===== config.mk =====
export PLATFORM = asap7
export DESIGN_NAME = pc_redirect_ctrl_flat
export DESIGN_NICKNAME = d
export VERILOG_FILES = /design/src/rtl/redir_if.sv /design/src/rtl/pc_redirect_ctrl.sv /design/src/flat_wrapper.sv
export SDC_FILE = /design/constraint.sdc
export NUM_CORES = 1
export LEC_CHECK = 0
export BUFFER_PORTS_ARGS = -buffer_cell BUFx2_ASAP7_75t_R
export CAP_MARGIN = 25
export CORE_ASPECT_RATIO = 1.75
export CORE_MARGIN = 1
export CORE_UTILIZATION = 40
export CORNER = WC
export DETAILED_ROUTE_END_ITERATION = 16
export HOLD_SLACK_MARGIN = 2.0
export PLACE_DENSITY = 0.73
export SYNTH_ARGS = -nofsm -noshare
export SYNTH_HDL_FRONTEND = slang
export SYNTH_SLANG_ARGS = --single-unit
export TNS_END_PERCENT = 50

===== constraint.sdc =====
# times in ps, capacitances in fF
create_clock -name clk -period 590 [get_ports clk]
set_clock_uncertainty 20 [all_clocks]
set_input_delay 59 -clock clk [delete_from_list [all_inputs] [get_ports clk]]
set_output_delay 59 -clock clk [all_outputs]
set_load 5 [all_outputs]

===== src/rtl/redir_if.sv =====
// redir_if: PC-redirect request/response bundle between the pipeline and pc_redirect_ctrl
//   master (pipeline): drives stall, the ex/jmp/pred request pulses and their target addresses
//   slave (controller): drives pc_control/pc_address, flushes, one-hot ack, drop, busy, statistics
interface redir_if #(parameter int XLEN = 32);
  logic stall, ex_redir_req, jmp_redir_req, pred_redir_req;
  logic [XLEN-1:0] ex_redir_addr, jmp_redir_addr, pred_redir_addr;
  logic pc_control, if_id_flush, id_ex_flush, drop, busy;
  logic [XLEN-1:0] pc_address;
  logic [2:0] redir_ack;
  logic [15:0] ex_cnt, jmp_cnt, pred_cnt, drop_cnt;
  modport master(
    output stall, ex_redir_req, jmp_redir_req, pred_redir_req,
    output ex_redir_addr, jmp_redir_addr, pred_redir_addr,
    input pc_control, pc_address, if_id_flush, id_ex_flush, redir_ack, drop, busy,
    input ex_cnt, jmp_cnt, pred_cnt, drop_cnt
  );
  modport slave(
    input stall, ex_redir_req, jmp_redir_req, pred_redir_req,
    input ex_redir_addr, jmp_redir_addr, pred_redir_addr,
    output pc_control, pc_address, if_id_flush, id_ex_flush, redir_ack, drop, busy,
    output ex_cnt, jmp_cnt, pred_cnt, drop_cnt
  );
endinterface


===== src/rtl/pc_redirect_ctrl.sv =====
// pc_redirect_ctrl: fixed-priority PC redirect arbiter (ex > jmp > pred) with stall hold and wrong-path shadow window
//   clk, rst (async, active-high); bus: redir_if.slave carrying requests, stall and all registered outputs
//   REDIR_STATS_EN: when defined, enables saturating 16-bit issue/drop counters; otherwise they read 0
module pc_redirect_ctrl #(
  parameter int XLEN = 32,
  parameter int SHADOW_CYCLES = 2
) (
  input logic clk,
  input logic rst,
  redir_if.slave bus
);
  typedef enum logic [1:0] {IDLE, HOLD, SHADOW} state_t;
  state_t state, state_n;
  logic [1:0] pend_lvl, shad_lvl, new_lvl, cand_lvl;
  logic [XLEN-1:0] pend_addr, new_addr, cand_addr;
  logic [2:0] cnt, cnt_n, req, live;
  logic shadow, pend, new_v, take_new, cand_v, issue, drop_n;
  assign req = {bus.pred_redir_req, bus.jmp_redir_req, bus.ex_redir_req};
  assign shadow = cnt != 3'd0;
  assign pend = state == HOLD;
  assign bus.busy = state != IDLE;
  always_comb begin
    live = {req[2] & ~(shadow & (shad_lvl < 2'd2)), req[1] & ~(shadow & (shad_lvl == 2'd0)), req[0]};
    new_v = |live;
    new_lvl = live[0] ? 2'd0 : live[1] ? 2'd1 : 2'd2;
    new_addr = live[0] ? bus.ex_redir_addr : live[1] ? bus.jmp_redir_addr : bus.pred_redir_addr;
    // while stalled an equal-priority request replaces pending; on release pending wins ties
    take_new = new_v & (~pend | (bus.stall ? new_lvl <= pend_lvl : new_lvl < pend_lvl));
    cand_v = pend | new_v;
    cand_lvl = take_new ? new_lvl : pend_lvl;
    cand_addr = take_new ? new_addr : pend_addr;
    issue = cand_v & ~bus.stall;
    drop_n = |(req & ~(take_new ? 3'b001 << new_lvl : 3'b000)) | (pend & take_new);
    cnt_n = issue ? (cand_lvl == 2'd0 ? 3'(SHADOW_CYCLES) : {2'b00, cand_lvl == 2'd1})
                  : cnt - {2'b00, ~bus.stall & shadow};
    state_n = (cand_v & bus.stall) ? HOLD : cnt_n != 3'd0 ? SHADOW : IDLE;
  end
  always_ff @(posedge clk or posedge rst)
    if (rst) begin
      state <= IDLE;
      cnt <= '0;
      shad_lvl <= '0;
      pend_lvl <= '0;
      pend_addr <= '0;
      bus.pc_control <= 1'b0;
      bus.pc_address <= '0;
      bus.if_id_flush <= 1'b0;
      bus.id_ex_flush <= 1'b0;
      bus.redir_ack <= '0;
      bus.drop <= 1'b0;
    end else begin
      state <= state_n;
      cnt <= cnt_n;
      shad_lvl <= issue ? cand_lvl : shad_lvl;
      pend_lvl <= cand_lvl;
      pend_addr <= cand_addr;
      bus.pc_control <= issue;
      bus.pc_address <= issue ? cand_addr : '0;
      bus.if_id_flush <= issue;
      bus.id_ex_flush <= issue & (cand_lvl == 2'd0);
      bus.redir_ack <= issue ? 3'b001 << cand_lvl : 3'b000;
      bus.drop <= drop_n;
    end
`ifdef REDIR_STATS_EN
  always_ff @(posedge clk or posedge rst)
    if (rst) begin
      bus.ex_cnt <= '0;
      bus.jmp_cnt <= '0;
      bus.pred_cnt <= '0;
      bus.drop_cnt <= '0;
    end else begin
      if (issue && cand_lvl == 2'd0 && bus.ex_cnt != 16'hFFFF) bus.ex_cnt <= bus.ex_cnt + 16'd1;
      if (issue && cand_lvl == 2'd1 && bus.jmp_cnt != 16'hFFFF) bus.jmp_cnt <= bus.jmp_cnt + 16'd1;
      if (issue && cand_lvl == 2'd2 && bus.pred_cnt != 16'hFFFF) bus.pred_cnt <= bus.pred_cnt + 16'd1;
      if (drop_n && bus.drop_cnt != 16'hFFFF) bus.drop_cnt <= bus.drop_cnt + 16'd1;
    end
`else
  assign bus.ex_cnt = '0;
  assign bus.jmp_cnt = '0;
  assign bus.pred_cnt = '0;
  assign bus.drop_cnt = '0;
`endif
endmodule


===== src/flat_wrapper.sv =====
// flat-port wrapper written by rule: the top's interface ports become plain ports
module pc_redirect_ctrl_flat 
#(
  parameter int XLEN = 32,
  parameter int SHADOW_CYCLES = 2
)
  (clk, rst, bus_stall, bus_ex_redir_req, bus_jmp_redir_req, bus_pred_redir_req, bus_ex_redir_addr, bus_jmp_redir_addr, bus_pred_redir_addr, bus_pc_control, bus_pc_address, bus_if_id_flush, bus_id_ex_flush, bus_redir_ack, bus_drop, bus_busy, bus_ex_cnt, bus_jmp_cnt, bus_pred_cnt, bus_drop_cnt);
  redir_if #(.XLEN(XLEN)) bus_i ();
  input logic clk;
  input logic rst;
  input wire logic [$bits(bus_i.stall)-1:0] bus_stall;
  input wire logic [$bits(bus_i.ex_redir_req)-1:0] bus_ex_redir_req;
  input wire logic [$bits(bus_i.jmp_redir_req)-1:0] bus_jmp_redir_req;
  input wire logic [$bits(bus_i.pred_redir_req)-1:0] bus_pred_redir_req;
  input wire logic [$bits(bus_i.ex_redir_addr)-1:0] bus_ex_redir_addr;
  input wire logic [$bits(bus_i.jmp_redir_addr)-1:0] bus_jmp_redir_addr;
  input wire logic [$bits(bus_i.pred_redir_addr)-1:0] bus_pred_redir_addr;
  output wire logic [$bits(bus_i.pc_control)-1:0] bus_pc_control;
  output wire logic [$bits(bus_i.pc_address)-1:0] bus_pc_address;
  output wire logic [$bits(bus_i.if_id_flush)-1:0] bus_if_id_flush;
  output wire logic [$bits(bus_i.id_ex_flush)-1:0] bus_id_ex_flush;
  output wire logic [$bits(bus_i.redir_ack)-1:0] bus_redir_ack;
  output wire logic [$bits(bus_i.drop)-1:0] bus_drop;
  output wire logic [$bits(bus_i.busy)-1:0] bus_busy;
  output wire logic [$bits(bus_i.ex_cnt)-1:0] bus_ex_cnt;
  output wire logic [$bits(bus_i.jmp_cnt)-1:0] bus_jmp_cnt;
  output wire logic [$bits(bus_i.pred_cnt)-1:0] bus_pred_cnt;
  output wire logic [$bits(bus_i.drop_cnt)-1:0] bus_drop_cnt;
  assign bus_i.stall = bus_stall;
  assign bus_i.ex_redir_req = bus_ex_redir_req;
  assign bus_i.jmp_redir_req = bus_jmp_redir_req;
  assign bus_i.pred_redir_req = bus_pred_redir_req;
  assign bus_i.ex_redir_addr = bus_ex_redir_addr;
  assign bus_i.jmp_redir_addr = bus_jmp_redir_addr;
  assign bus_i.pred_redir_addr = bus_pred_redir_addr;
  assign bus_pc_control = bus_i.pc_control;
  assign bus_pc_address = bus_i.pc_address;
  assign bus_if_id_flush = bus_i.if_id_flush;
  assign bus_id_ex_flush = bus_i.id_ex_flush;
  assign bus_redir_ack = bus_i.redir_ack;
  assign bus_drop = bus_i.drop;
  assign bus_busy = bus_i.busy;
  assign bus_ex_cnt = bus_i.ex_cnt;
  assign bus_jmp_cnt = bus_i.jmp_cnt;
  assign bus_pred_cnt = bus_i.pred_cnt;
  assign bus_drop_cnt = bus_i.drop_cnt;
  pc_redirect_ctrl #(.XLEN(XLEN), .SHADOW_CYCLES(SHADOW_CYCLES)) u_core (.clk(clk), .rst(rst), .bus(bus_i));
endmodule

Word level (Yosys, flattened, before mapping)
Index checks and enable logic that the tools add are counted.
- register bits: 79
- bits in latches: 0
- bits in writable memories: 0
- bits in read-only memories: 0
- input bits: 102
- output and inout bits: 104
- word-level logic and storage cells: 58
- memories: 0
- add/subtract/negate cells: 1
- multiply operators: 0
- divide/modulo/power cells: 0
- $lt $le $gt $ge: 3
- eq/ne operators: 2
- shift operators: 2
- mux-type cells: 14
- bitwise logic cells: 19
- reduce and logical (&&, ||, !) cells: 7
- operators with widths (cell ; number):
    $mux 32 ; 4
    $mux 2 ; 6
    $and 1x1->1 ; 10
    $mux 3 ; 3
    $reduce_bool 3->1 ; 2
    $reduce_or 3->1 ; 2
    $shl 1x2->3 const A ; 2
    $eq 2x1->1 const B ; 2
    $logic_not 2->1 ; 2
    $not 1->1 ; 4
    $and 3x3->3 ; 1
    $not 3->3 ; 1
    $or 1x1->1 ; 3
    $sub 3x1->3 ; 1
    $le 2x2->1 ; 1
    $lt 2x2->1 ; 1
    $lt 2x2->1 const B ; 1
    $reduce_bool 2->1 ; 1
    $mux 1 ; 1

Depth between registers and ports, before layout
Gate-level depths: netlist of run 1.
- depth after elaboration: 17
- gate-level depth with buffers: 9
- depth with buffers taken out: 7

Worst setup path after synthesis of run 1
Ideal clock, no wire load.
- kind: register to register
- start: reg u_core.cnt[0]
- end: reg u_core.shad_lvl[1]
- setup time: 34.2 ps
- arrival: 433.7 ps
- data required time: 535.8 ps
- setup slack: 102.1 ps
- stages on the path, launching flop included: 10
- path buffers: 2
- period minus slack after synthesis: 487.9 ps
- cell sequence: DFFASRHQNx1 -> AND3x2 -> OAI21x1 -> AND4x2 -> OR2x6 -> INVx4 -> BUFx12f -> BUFx12f -> NAND2x1 -> OA21x2
- elaborated cells on any way between the ends: 18
- classes of those cells: 2 x order compare; 4 x mux; 10 x bitwise; 2 x reduce/logical
- RTL lines (element ; RTL line ; text):
    start: declaration ; pc_redirect_ctrl.sv:16 ; logic [2:0] cnt, cnt_n, req, live;
    start signal: assignment ; pc_redirect_ctrl.sv:53 ; cnt <= cnt_n;
    $reduce_bool 3->1 * ; pc_redirect_ctrl.sv:19 ; assign shadow = cnt != 3'd0;
    $and 1x1->1 ; pc_redirect_ctrl.sv:23 ; live = {req[2] & ~(shadow & (shad_lvl < 2'd2)), req[1] & ~(shadow & (shad_lvl == 2'd0)), req[0]};
    $not 1->1 ; pc_redirect_ctrl.sv:23 ;
    $and 1x1->1 ; pc_redirect_ctrl.sv:23 ;
    $reduce_or 3->1 * ; pc_redirect_ctrl.sv:24 ; new_v = |live;
    $or 1x1->1 * ; pc_redirect_ctrl.sv:29 ; cand_v = pend | new_v;
    $and 1x1->1 * ; pc_redirect_ctrl.sv:32 ; issue = cand_v & ~bus.stall;
    net u_core.issue ; pc_redirect_ctrl.sv:17 ; logic shadow, pend, new_v, take_new, cand_v, issue, drop_n;
    end signal: assignment ; pc_redirect_ctrl.sv:54 ; shad_lvl <= issue ? cand_lvl : shad_lvl;
    end: declaration ; pc_redirect_ctrl.sv:14 ; logic [1:0] pend_lvl, shad_lvl, new_lvl, cand_lvl;
The timed path passes the listed nets; every way through them passes the cells marked *.
A chain may end at the register's enable or synchronous reset.

Final worst setup path of run 1
- start: reg u_core.cnt[0]
- end: reg u_core.bus.pc_address[18] (netlist name)
- word-level cells in the longest chain between the ends: 12
- elaborated cells on any way between the ends: 21
- classes of those cells: 2 x order compare; 7 x mux; 10 x bitwise; 2 x reduce/logical
- RTL lines (element ; RTL line ; text):
    $reduce_bool 3->1 * ; pc_redirect_ctrl.sv:19 ;
    $and 1x1->1 ; pc_redirect_ctrl.sv:23 ;
    $not 1->1 ; pc_redirect_ctrl.sv:23 ;
    $and 1x1->1 ; pc_redirect_ctrl.sv:23 ;
    $mux 2 (2 in series) ; pc_redirect_ctrl.sv:25 ; new_lvl = live[0] ? 2'd0 : live[1] ? 2'd1 : 2'd2;
    $lt 2x2->1 or $le 2x2->1 (tied branches) ; pc_redirect_ctrl.sv:28 ; take_new = new_v & (~pend | (bus.stall ? new_lvl <= pend_lvl : new_lvl < pend_lvl));
    $mux 1 ; pc_redirect_ctrl.sv:28 ;
    $or 1x1->1 ; pc_redirect_ctrl.sv:28 ;
    $and 1x1->1 ; pc_redirect_ctrl.sv:28 ;
    $mux 32 ; pc_redirect_ctrl.sv:31 ; cand_addr = take_new ? new_addr : pend_addr;
    $mux 32 * ; pc_redirect_ctrl.sv:58 ; bus.pc_address <= issue ? cand_addr : '0;
Mark *: on every way between the ends. The rest lies on a longest branch, timed or not.

==> impl_metrics.toml, run 1 <==
[timing]
relSlewSlack = 0.425
setup_viol_count_final = 0
fmax_mhz = 1880
slew_viol_final = 0
fin_crit_ps = 533
rsz0062_at_grt = "no"
worstMarginPinSlew_ps = 184
fin_crit_sh = 0.904
fin_setup_tns_ps = 0
fin_ws_ps = 56.9
hold_viol = 0

[place]
place_ws_ps = 65.1
gp_congestion = 0.586
dp_hpwl_um = 1140
io_buffers = 141

[route]
ant_nets = 0
routed_via_density = 5.83
vias = 4665
drtIter0Drc = 108
drt_wl_total_um = 1430
route.detailed.drc = 0
post_drt_wl_per_cell_um = 1.79
dr.pass1.iters = 4

[setup_path]
arrival_ps = 599
start_kind = "register"
worstPathMaxFanout = 20
worstSetupPathType = "reg -> reg"
end_kind = "register"
rr_worst_depth = 7
crit_required_ps = 656

[global_routing]
first_global_vias = 4674
grt_pass1_wl_um = 2190
grt_max_degree = 46
grt.overflow.total = 0
grt_usage = 0.0762

[floorplanning]
core_sq_um = 163
rows = 62
start_util = 0.410
die_x_um = 11.8
die_height_um = 19.1
io_pins = 206
design.die.area_sq_um = 224

[pwr]
power_uw = 439
power.density_nw_per_um2 = 5570
p_leak_nw = 678
ir_drop_uv = 1560

[layout]
final_core_util = 0.484
final_cell_mix = "BUFx2 (151), DFFASRHQNx1 (78), TIEHIx1 (78)"
syn_to_final_growth_pct = 18.2
num_antenna_cells = 0
final_nets = 773
layout_commonest_cell = "BUFx2"
drive_above_1_share = 0.414
fillers = 901

[yosys]
synthFlopType = "DFFASRHQNx1"
yosysSeqAreaShare = 0.443
syn_inst = 492
syn_avg_cell_area_sq_um = 0.136
yosysWarningCount = 1
syn_area_sq_um = 66.7
async_reset_ff_frac = 1.00
synth_compound_area_frac = 0.216
synth_xor_area_frac = 0
ys_types = 27
synth_comb_area_leader = "compound AO/OA/AOI/OAI gates"
synth-seq-cells = 78
synthSimpleGateAreaFrac = 0.140
synth_fa_ha_area_frac = 0.00197

[min_path]
whs_path_depth = 4
hp-class = "in -> reg"

[run_status]
status = "finished clean"

[flow_run]
cap_violations = 0

[cts]
postCtsSetupRepairBufs = 0
cts_tree = "done"
path_clk_slew_ps = 37
clkLatencyLatePin_ps = 92
clock-root-buffer = "BUFx4"
clock_sinks = 78
numCtsBuffers = 9
cts_resized = 0
clk_path_buf_depth = 2
cts_htree_levels = 3
cts_hold_buffers = 3
## synth_stat cells, types with 2 or more instances
cell / instances / area (sq um)
BUFx2: 104 / 7.58
DFFASRHQNx1: 78 / 29.6
INVx1: 47 / 2.06
NAND2x1: 40 / 3.50
AO21x1: 37 / 3.24
OA21x2: 35 / 3.57
AND2x2: 33 / 2.89
OA211x2: 32 / 3.73
AO221x1: 20 / 2.92
AND3x1: 19 / 1.66
BUFx6f: 17 / 2.48
OAI21x1: 6 / 0.700
NOR2x1: 4 / 0.350
AND3x2: 2 / 0.204
AO22x1: 2 / 0.262
BUFx12f: 2 / 0.525
BUFx3: 2 / 0.175
BUFx4f: 2 / 0.233
OR3x1: 2 / 0.175
## power breakdown
| group | switching (mW) | internal, mW |
|---|---|---|
| registers | 0.0155 | 0.154 |
| logic | 0.107 | 0.0795 |
| clock network | 0.0425 | 0.0394 |
| total | 0.165 | 0.273 |
## per-stage QoR
step,instance area (sq um),hold WS (ps),cells
after floorplan,72.8,50.6,632
after global placement,76.6,78.2,779
after detailed placement,76.6,78.8,779
after CTS,78.7,2.23,798
after global routing,78.8,5.72,800
final,78.8,10.0,800
## cells by family after synthesis
family	after synthesis
buffers and inverters	175
AOI/OAI and AO/OA	132
and+or+nand+nor	104
DFF	78
other	2
adders and majority gates	1
## worst max-delay path: stages, from the launching register on
cell and delay (ps):
DFFASRHQNx1 118, AND3x2 47, OAI21x1 40, AND2x2 69, AO21x2 70, BUFx3 71
NAND2x1 28, OA211x2 58
## final cells by class
class	count	area, sq um	share of cell area
Sequential cell	78	29.6	0.375
Inverter	48	2.19	0.0278
Clock inverter	4	0.321	0.00407
Clock buffer	12	1.50	0.0191
Tie cell	142	6.21	0.0788
Timing Repair Buffer	155	11.5	0.146
Tap cell	124	3.62	0.0459
Multi-Input combinational cell	237	23.9	0.303
## flip-flops by register name, summed over array words and instances (netlist names)
name	count
u_core.bus.redir_ack	3
u_core.pend_lvl	2
u_core.bus.drop	1
u_core.state	2
u_core.shad_lvl	2
u_core.bus.pc_address	32
u_core.cnt	3
u_core.pend_addr	32
u_core.bus.pc_control	1
## worst paths after layout
path                                                start                                  end  slack (ps)
min in group asynchronous                             rst       u_core.pend_addr[10]$_DFF_PP0_          26
setup / recovery                  u_core.cnt[0]$_DFF_PP0_  u_core.bus.pc_address[18]$_DFF_PP0_          57
hold / removal                          bus_jmp_redir_req            u_core.bus.drop$_DFF_PP0_          10
hold reg to reg            u_core.pend_addr[28]$_DFF_PP0_       u_core.pend_addr[28]$_DFF_PP0_          78
max in group asynchronous                             rst            u_core.state[0]$_DFF_PP0_         340
setup reg to reg                  u_core.cnt[0]$_DFF_PP0_  u_core.bus.pc_address[18]$_DFF_PP0_          57
## layer usage
layer | global-route usage | vias up | wire length [um]
M7 | 0 | - | 0
M6 | 0 | 0 | 0
M5 | 0.0447 | 0 | 129
M4 | 0.0284 | 128 | 145
M3 | 0.163 | 346 | 737
M2 | 0.137 | 2438 | 420
M1 | - | 1753 | -
(Power assumes the default switching activity.)
==> run 2, diff against run 1 <==
Settings changed: CORE_MARGIN 1 to not set, CTS_BUF_LIST set to BUFx4_ASAP7_75t_R BUFx8_ASAP7_75t_R.
Clock period 590 ps to 520 ps, I/O delays scaled along.
==> run 2 against run 1 <==
Compared with the run above: fmax grew 7.5%; routed wire length grew 1.2%; worst hold slack lost 3.7 ps; sequential share of layout area shrank 0.20 points; clock-buffer cell count shrank 1; register-to-register slack lost 33 ps; critical path type unchanged; largest power group unchanged.
==> impl_metrics.toml, run 2 (synthesized netlist as in run 1, its figures left out) <==
[run_status]
status = "finished clean"

[floorplanning]
start_util = 0.410
rows = 62
die_x_um = 11.8
die_height_um = 19.1
design.die.area_sq_um = 224
io_pins = 206
core_sq_um = 163

[route]
vias = 4752
routed_via_density = 5.89
dr.pass1.iters = 4
drtIter0Drc = 71
ant_nets = 0
post_drt_wl_per_cell_um = 1.80
drt_wl_total_um = 1450
route.detailed.drc = 0

[cts]
cts_hold_buffers = 4
numCtsBuffers = 9
cts_tree = "done"
path_clk_slew_ps = 37
clock-root-buffer = "BUFx4"
cts_htree_levels = 3
clock_sinks = 78
clkLatencyLatePin_ps = 92
clk_path_buf_depth = 2
cts_resized = 0
postCtsSetupRepairBufs = 0

[setup_path]
worstPathMaxFanout = 21
regToRegSetupSlack_ps = 24
cp-startpoint = "u_core.cnt[1]$_DFF_PP0_"
cp-endpoint = "u_core.cnt[0]$_DFF_PP0_"
worstReg2RegEnd = "u_core.cnt[0]$_DFF_PP0_"
rr_worst_depth = 7
start_kind = "register"
reg2reg_from = "u_core.cnt[1]$_DFF_PP0_"
crit_required_ps = 563
worstSetupPathType = "reg -> reg"
end_kind = "register"
arrival_ps = 538

[min_path]
whs_path_depth = 4
hp-class = "in -> reg"

[layout]
layout.area.seq_sq_um = 29.6
drive_above_1_share = 0.420
fillers = 878
final_cell_mix = "BUFx2 (153), DFFASRHQNx1 (78), TIEHIx1 (78)"
num_antenna_cells = 0
layout_commonest_cell = "BUFx2"
reg_top3 = "u_core.bus.pc_address x32, u_core.pend_addr x32"
multi_input_area_sq_um = 23.9
syn_to_final_growth_pct = 18.8
final_nets = 780

[timing]
rsz0062_at_grt = "no"
relSlewSlack = 0.273
fmax_mhz = 2020
slew_viol_final = 0
setup_viol_count_final = 0
hold_ws_ps = 6.28
hold_viol = 0
fin_ws_ps = 24.1
fin_crit_ps = 496
fin_crit_sh = 0.954
fin_setup_tns_ps = 0
worstMarginPinSlew_ps = 233

[global_routing]
grtUsagem2 = 0.133
grt.overflow.total = 0
grt_use_m4 = 0.0311
busiest_layer = "M3"
grt_pass1_wl_um = 2240
grt.m3_usage = 0.168
grt_usage = 0.0782
first_global_vias = 4800
grt_max_degree = 51

[pwr]
p_leak_nw = 684
power.density_nw_per_um2 = 6220
ir_drop_uv = 1730
power_uw = 492

[place]
gp_congestion = 0.573
place_ws_ps = 32.0
dp_hpwl_um = 1190
io_buffers = 141

[flow_run]
cap_violations = 0
[run 2: how the worst min path moves through the flow]
stage	slack, ps	end	startpoint
6_report	6	u_core.bus.drop$_DFF_PP0_	bus_jmp_redir_req
3_3_place_gp	77	u_core.bus.drop$_DFF_PP0_	bus_pred_redir_req
5_1_grt	2	u_core.pend_addr[7]$_DFF_PP0_	bus_pred_redir_addr[7]
4_1_cts	4	u_core.bus.drop$_DFF_PP0_	bus_jmp_redir_req
2_1_floorplan	44	u_core.bus.drop$_DFF_PP0_	bus_pred_redir_req
3_5_place_dp	76	u_core.bus.drop$_DFF_PP0_	bus_pred_redir_req
[run 2: where the power goes]
group          internal, mW  leakage, nW  total [mW]  switching (mW)
Clock                0.0357         26.2      0.0833          0.0475
Combinational        0.0925          479       0.217           0.124
Sequential            0.175          179       0.193          0.0172
[run 2: metrics by stage]
| step | utilization | cells | area (sq um) |
|---|---|---|---|
| floorplan | - | 632 | 72.8 |
| global placement | 0.475 | 787 | 77.3 |
| detailed placement | 0.475 | 787 | 77.3 |
| CTS | 0.487 | 807 | 79.2 |
| global route | 0.487 | 807 | 79.2 |
| finish | 0.487 | 807 | 79.2 |
[run 2: layout make-up]
| class | count | share of cell area |
|---|---|---|
| timing repair buffer | 162 | 0.153 |
| multi-input combinational | 237 | 0.302 |
| tie | 142 | 0.0784 |
| sequential | 78 | 0.373 |
| clock buffer | 11 | 0.0151 |
| clock inverter | 5 | 0.00515 |
| inverter | 48 | 0.0276 |
| tap | 124 | 0.0456 |
[run 2: routing by layer]
layer | up-vias | routed length [um]
M7 | - | 0
M4 | 134 | 165
M6 | 0 | 0
M2 | 2482 | 384
M3 | 369 | 745
M5 | 0 | 154
M1 | 1767 | -
[run 2: critical path: stages, from the launching register on]
cell and delay, ps:
DFFASRHQNx1 98, AND3x2 42, OAI21x1 30, AND2x2 41
BUFx3 57, AO221x1 54, AO22x1 70, AO221x1 52
==> run 3, diff against run 2 <==
Settings changed: ABC_AREA set to 1, PLACE_DENSITY 0.73 to 0.74.
==> run 3 against run 2 <==
Compared with the run above: the flow now finishes with violations (negative setup slack); cell area increased by 9.3%; combinational power grew 43%; area after synthesis decreased by 7.8%; total power rose by 23%; sequential share of layout area fell by 3.2 points; clock power rose by 2.8%.
==> impl_metrics.toml, run 3 <==
[setup_path]
worstPathMaxFanout = 5
worstSetupPathType = "reg -> reg"
slowest_delay_ps = 104
crit_required_ps = 571
crit_top_cell = "AOI21x1"
arrival_ps = 572
slowest_stage = "DFFASRHQNx1"
start_kind = "register"
cp.buffers_inverters = 3
end_kind = "register"
path_delay_family = "compound AO/OA/AOI/OAI gates"
path_cells = "NAND2x1, OAI21x1, AOI21x1, OA21x2, AOI21x1, BUFx3, BUFx6f, OAI21x1, INVx2, NOR2x2, NOR2x1, AOI21x1"
rr_worst_depth = 12
cp_num_cells = 12

[pwr]
p_leak_nw = 793
power.density_nw_per_um2 = 6970
ir_drop_uv = 2220

[route]
routed_via_density = 5.48
wl_m2_um = 398
ant_nets = 0
vias = 4706
post_drt_wl_per_cell_um = 1.74
route.detailed.drc = 0
dr_wl_m3_um = 797
drtIter0Drc = 73
wl_m4_um = 166
dr.pass1.iters = 3
drt_wl_total_um = 1500

[run_status]
status = "finished, violations left"
violations = "negative setup slack"

[cts]
cts_tree = "done"
path_clk_slew_ps = 38
clk_path_buf_depth = 2
clock-root-buffer = "BUFx4"
cts_htree_levels = 3
clkLatencyLatePin_ps = 94
clock_sinks = 78
numCtsBuffers = 9

[floorplanning]
start_util = 0.406
io_pins = 206
rows = 60
design.die.area_sq_um = 209
core_sq_um = 151
die_height_um = 18.4
die_x_um = 11.4

[yosys]
synth_top_cell_by_area = "DFFASRHQNx1"
async_reset_ff_frac = 1.00
synth-seq-cells = 78
synth_commonest_cells = "BUFx2 (81), DFFASRHQNx1 (78), INVx1 (50)"
synth.most_common_cell = "BUFx2"
yosysWarningCount = 1
yosys.area.top_type_share = 0.481
syn_area_sq_um = 61.5
ys_types = 25
synthTopCellsByArea = "DFFASRHQNx1 (48%), BUFx2 (9.6%), AO211x2 (6.8%), AO22x1 (6.8%), AND2x2 (5.5%)"
yosysSeqAreaShare = 0.481
synthFlopType = "DFFASRHQNx1"
syn_avg_cell_area_sq_um = 0.145
syn_inst = 425

[timing]
fin_crit_ps = 521
fin_ws_ps = -1.09
fin_crit_sh = 1.00
hold_viol = 0
setup_viol_count_final = 4
worstMarginPinSlew_ps = 177
relSlewSlack = 0.446
fmax_mhz = 1920
slew_viol_final = 0
rsz0062_at_grt = "yes"

[global_routing]
busiest_layer = "M3"
grt_use_m4 = 0.0348
grtUsagem2 = 0.136
first_global_vias = 4849
grt.m3_usage = 0.191
grt_max_degree = 41
grt_usage = 0.0856
grt.overflow.total = 0
grt_pass1_wl_um = 2230

[layout]
final_nets = 836
drive_above_1_share = 0.461
layout_commonest_cell = "BUFx2"
syn_to_final_growth_pct = 40.9
stdcell_count = 859
num_antenna_cells = 0
final_cell_mix = "BUFx2 (212), DFFASRHQNx1 (78), TIEHIx1 (78)"
reg_top3 = "u_core.bus.pc_address x32, u_core.pend_addr x32"

[min_path]
whs_path_depth = 3
hp-class = "in -> reg"

[place]
io_buffers = 141
gp_congestion = 0.558
dpl.cell_count = 761
dp_hpwl_um = 1130
place_ws_ps = -7.69

[flow_run]
cap_violations = 0
[run 3: changes by cell type after synthesis, sizes merged, moves of 20 or more]
cell	delta
NAND2	-34
OA21	-33
AO22	+30
NOR2	+34
OA211	-32
AO221	-20
BUF	-39
[run 3: final cells by class]
cell class	instances	area [sq um]
tie cells	142	6.21
fillers	791	64.7
clock inverters	6	0.744
flip-flops and latches	78	29.6
clock buffers	10	1.09
inverters	51	2.27
well taps	120	3.50
multi-input cells	206	23.2
repair buffers	246	20.0
[run 3: worst paths after layout]
path / from / end / slack [ps]
min: bus_jmp_redir_addr[11] / u_core.pend_addr[11]$_DFF_PP0_ / 8
min reg2reg: u_core.pend_addr[5]$_DFF_PP0_ / u_core.pend_addr[5]$_DFF_PP0_ / 87
min in group asynchronous: rst / u_core.bus.pc_address[31]$_DFF_PP0_ / 26
max reg2reg: u_core.cnt[2]$_DFF_PP0_ / u_core.state[1]$_DFF_PP0_ / -1
max in group asynchronous: rst / u_core.bus.pc_control$_DFF_PP0_ / 306
max: u_core.cnt[2]$_DFF_PP0_ / u_core.state[1]$_DFF_PP0_ / -1
[run 3: worst register-to-register path, delay by kind of cell, from the launching register on]
family	cells	stage delay (ps)
AO/OA/AOI/OAI	6	198
buffers and inverters	3	95
flip-flops	1	104
AND/OR/NAND/NOR	3	82
[run 3: routing by layer]
metal  part of all wire  up-vias
M2                 0.27     2440
M7                    0        -
M5                0.088        0
M6                    0        0
M1                    -     1790
M4                 0.11      129
M3                 0.53      347
[run 3: report_power, final]
group	leakage, nW	switching, mW	internal [mW]
clock	26.8	0.0512	0.0344
combinational	595	0.161	0.149
sequential	171	0.0218	0.185
total	793	0.234	0.369
[run 3: stage by stage]
stage                     area, sq um  total power, mW   util  hold WS, ps  TNS [ps]
after floorplan                  67.7            0.413      -         43.6     -90.2
after global placement           76.9            0.453  0.508         76.5     -1.10
after detailed placement         76.9            0.457  0.508         76.5     -11.7
after CTS                        84.4            0.584  0.558         2.02     -3.64
after global routing             86.6            0.622  0.572         2.20      -338
final                            86.6            0.604  0.572         7.81     -2.82
[run 3: cell families (layout without fill, tap and decap cells)]
family / after synthesis / after routing / share of synthesized area
compound gates: 101 / 101 / 0.220
buf+inv: 139 / 313 / 0.146
other cells: 2 / 142 / 0.00142
simple gates: 105 / 105 / 0.152
flops: 78 / 78 / 0.481
[run 3: what timing repair did]
item                                    in CTS  in global routing
gates cloned                                 3                  2
pin swaps                                   10                 21
endpoints found under the setup margin      20                 47
endpoints found under the hold margin       69                 10
gates resized for setup                     16                 26
hold buffers                                44                 12
setup buffers                               19                  3
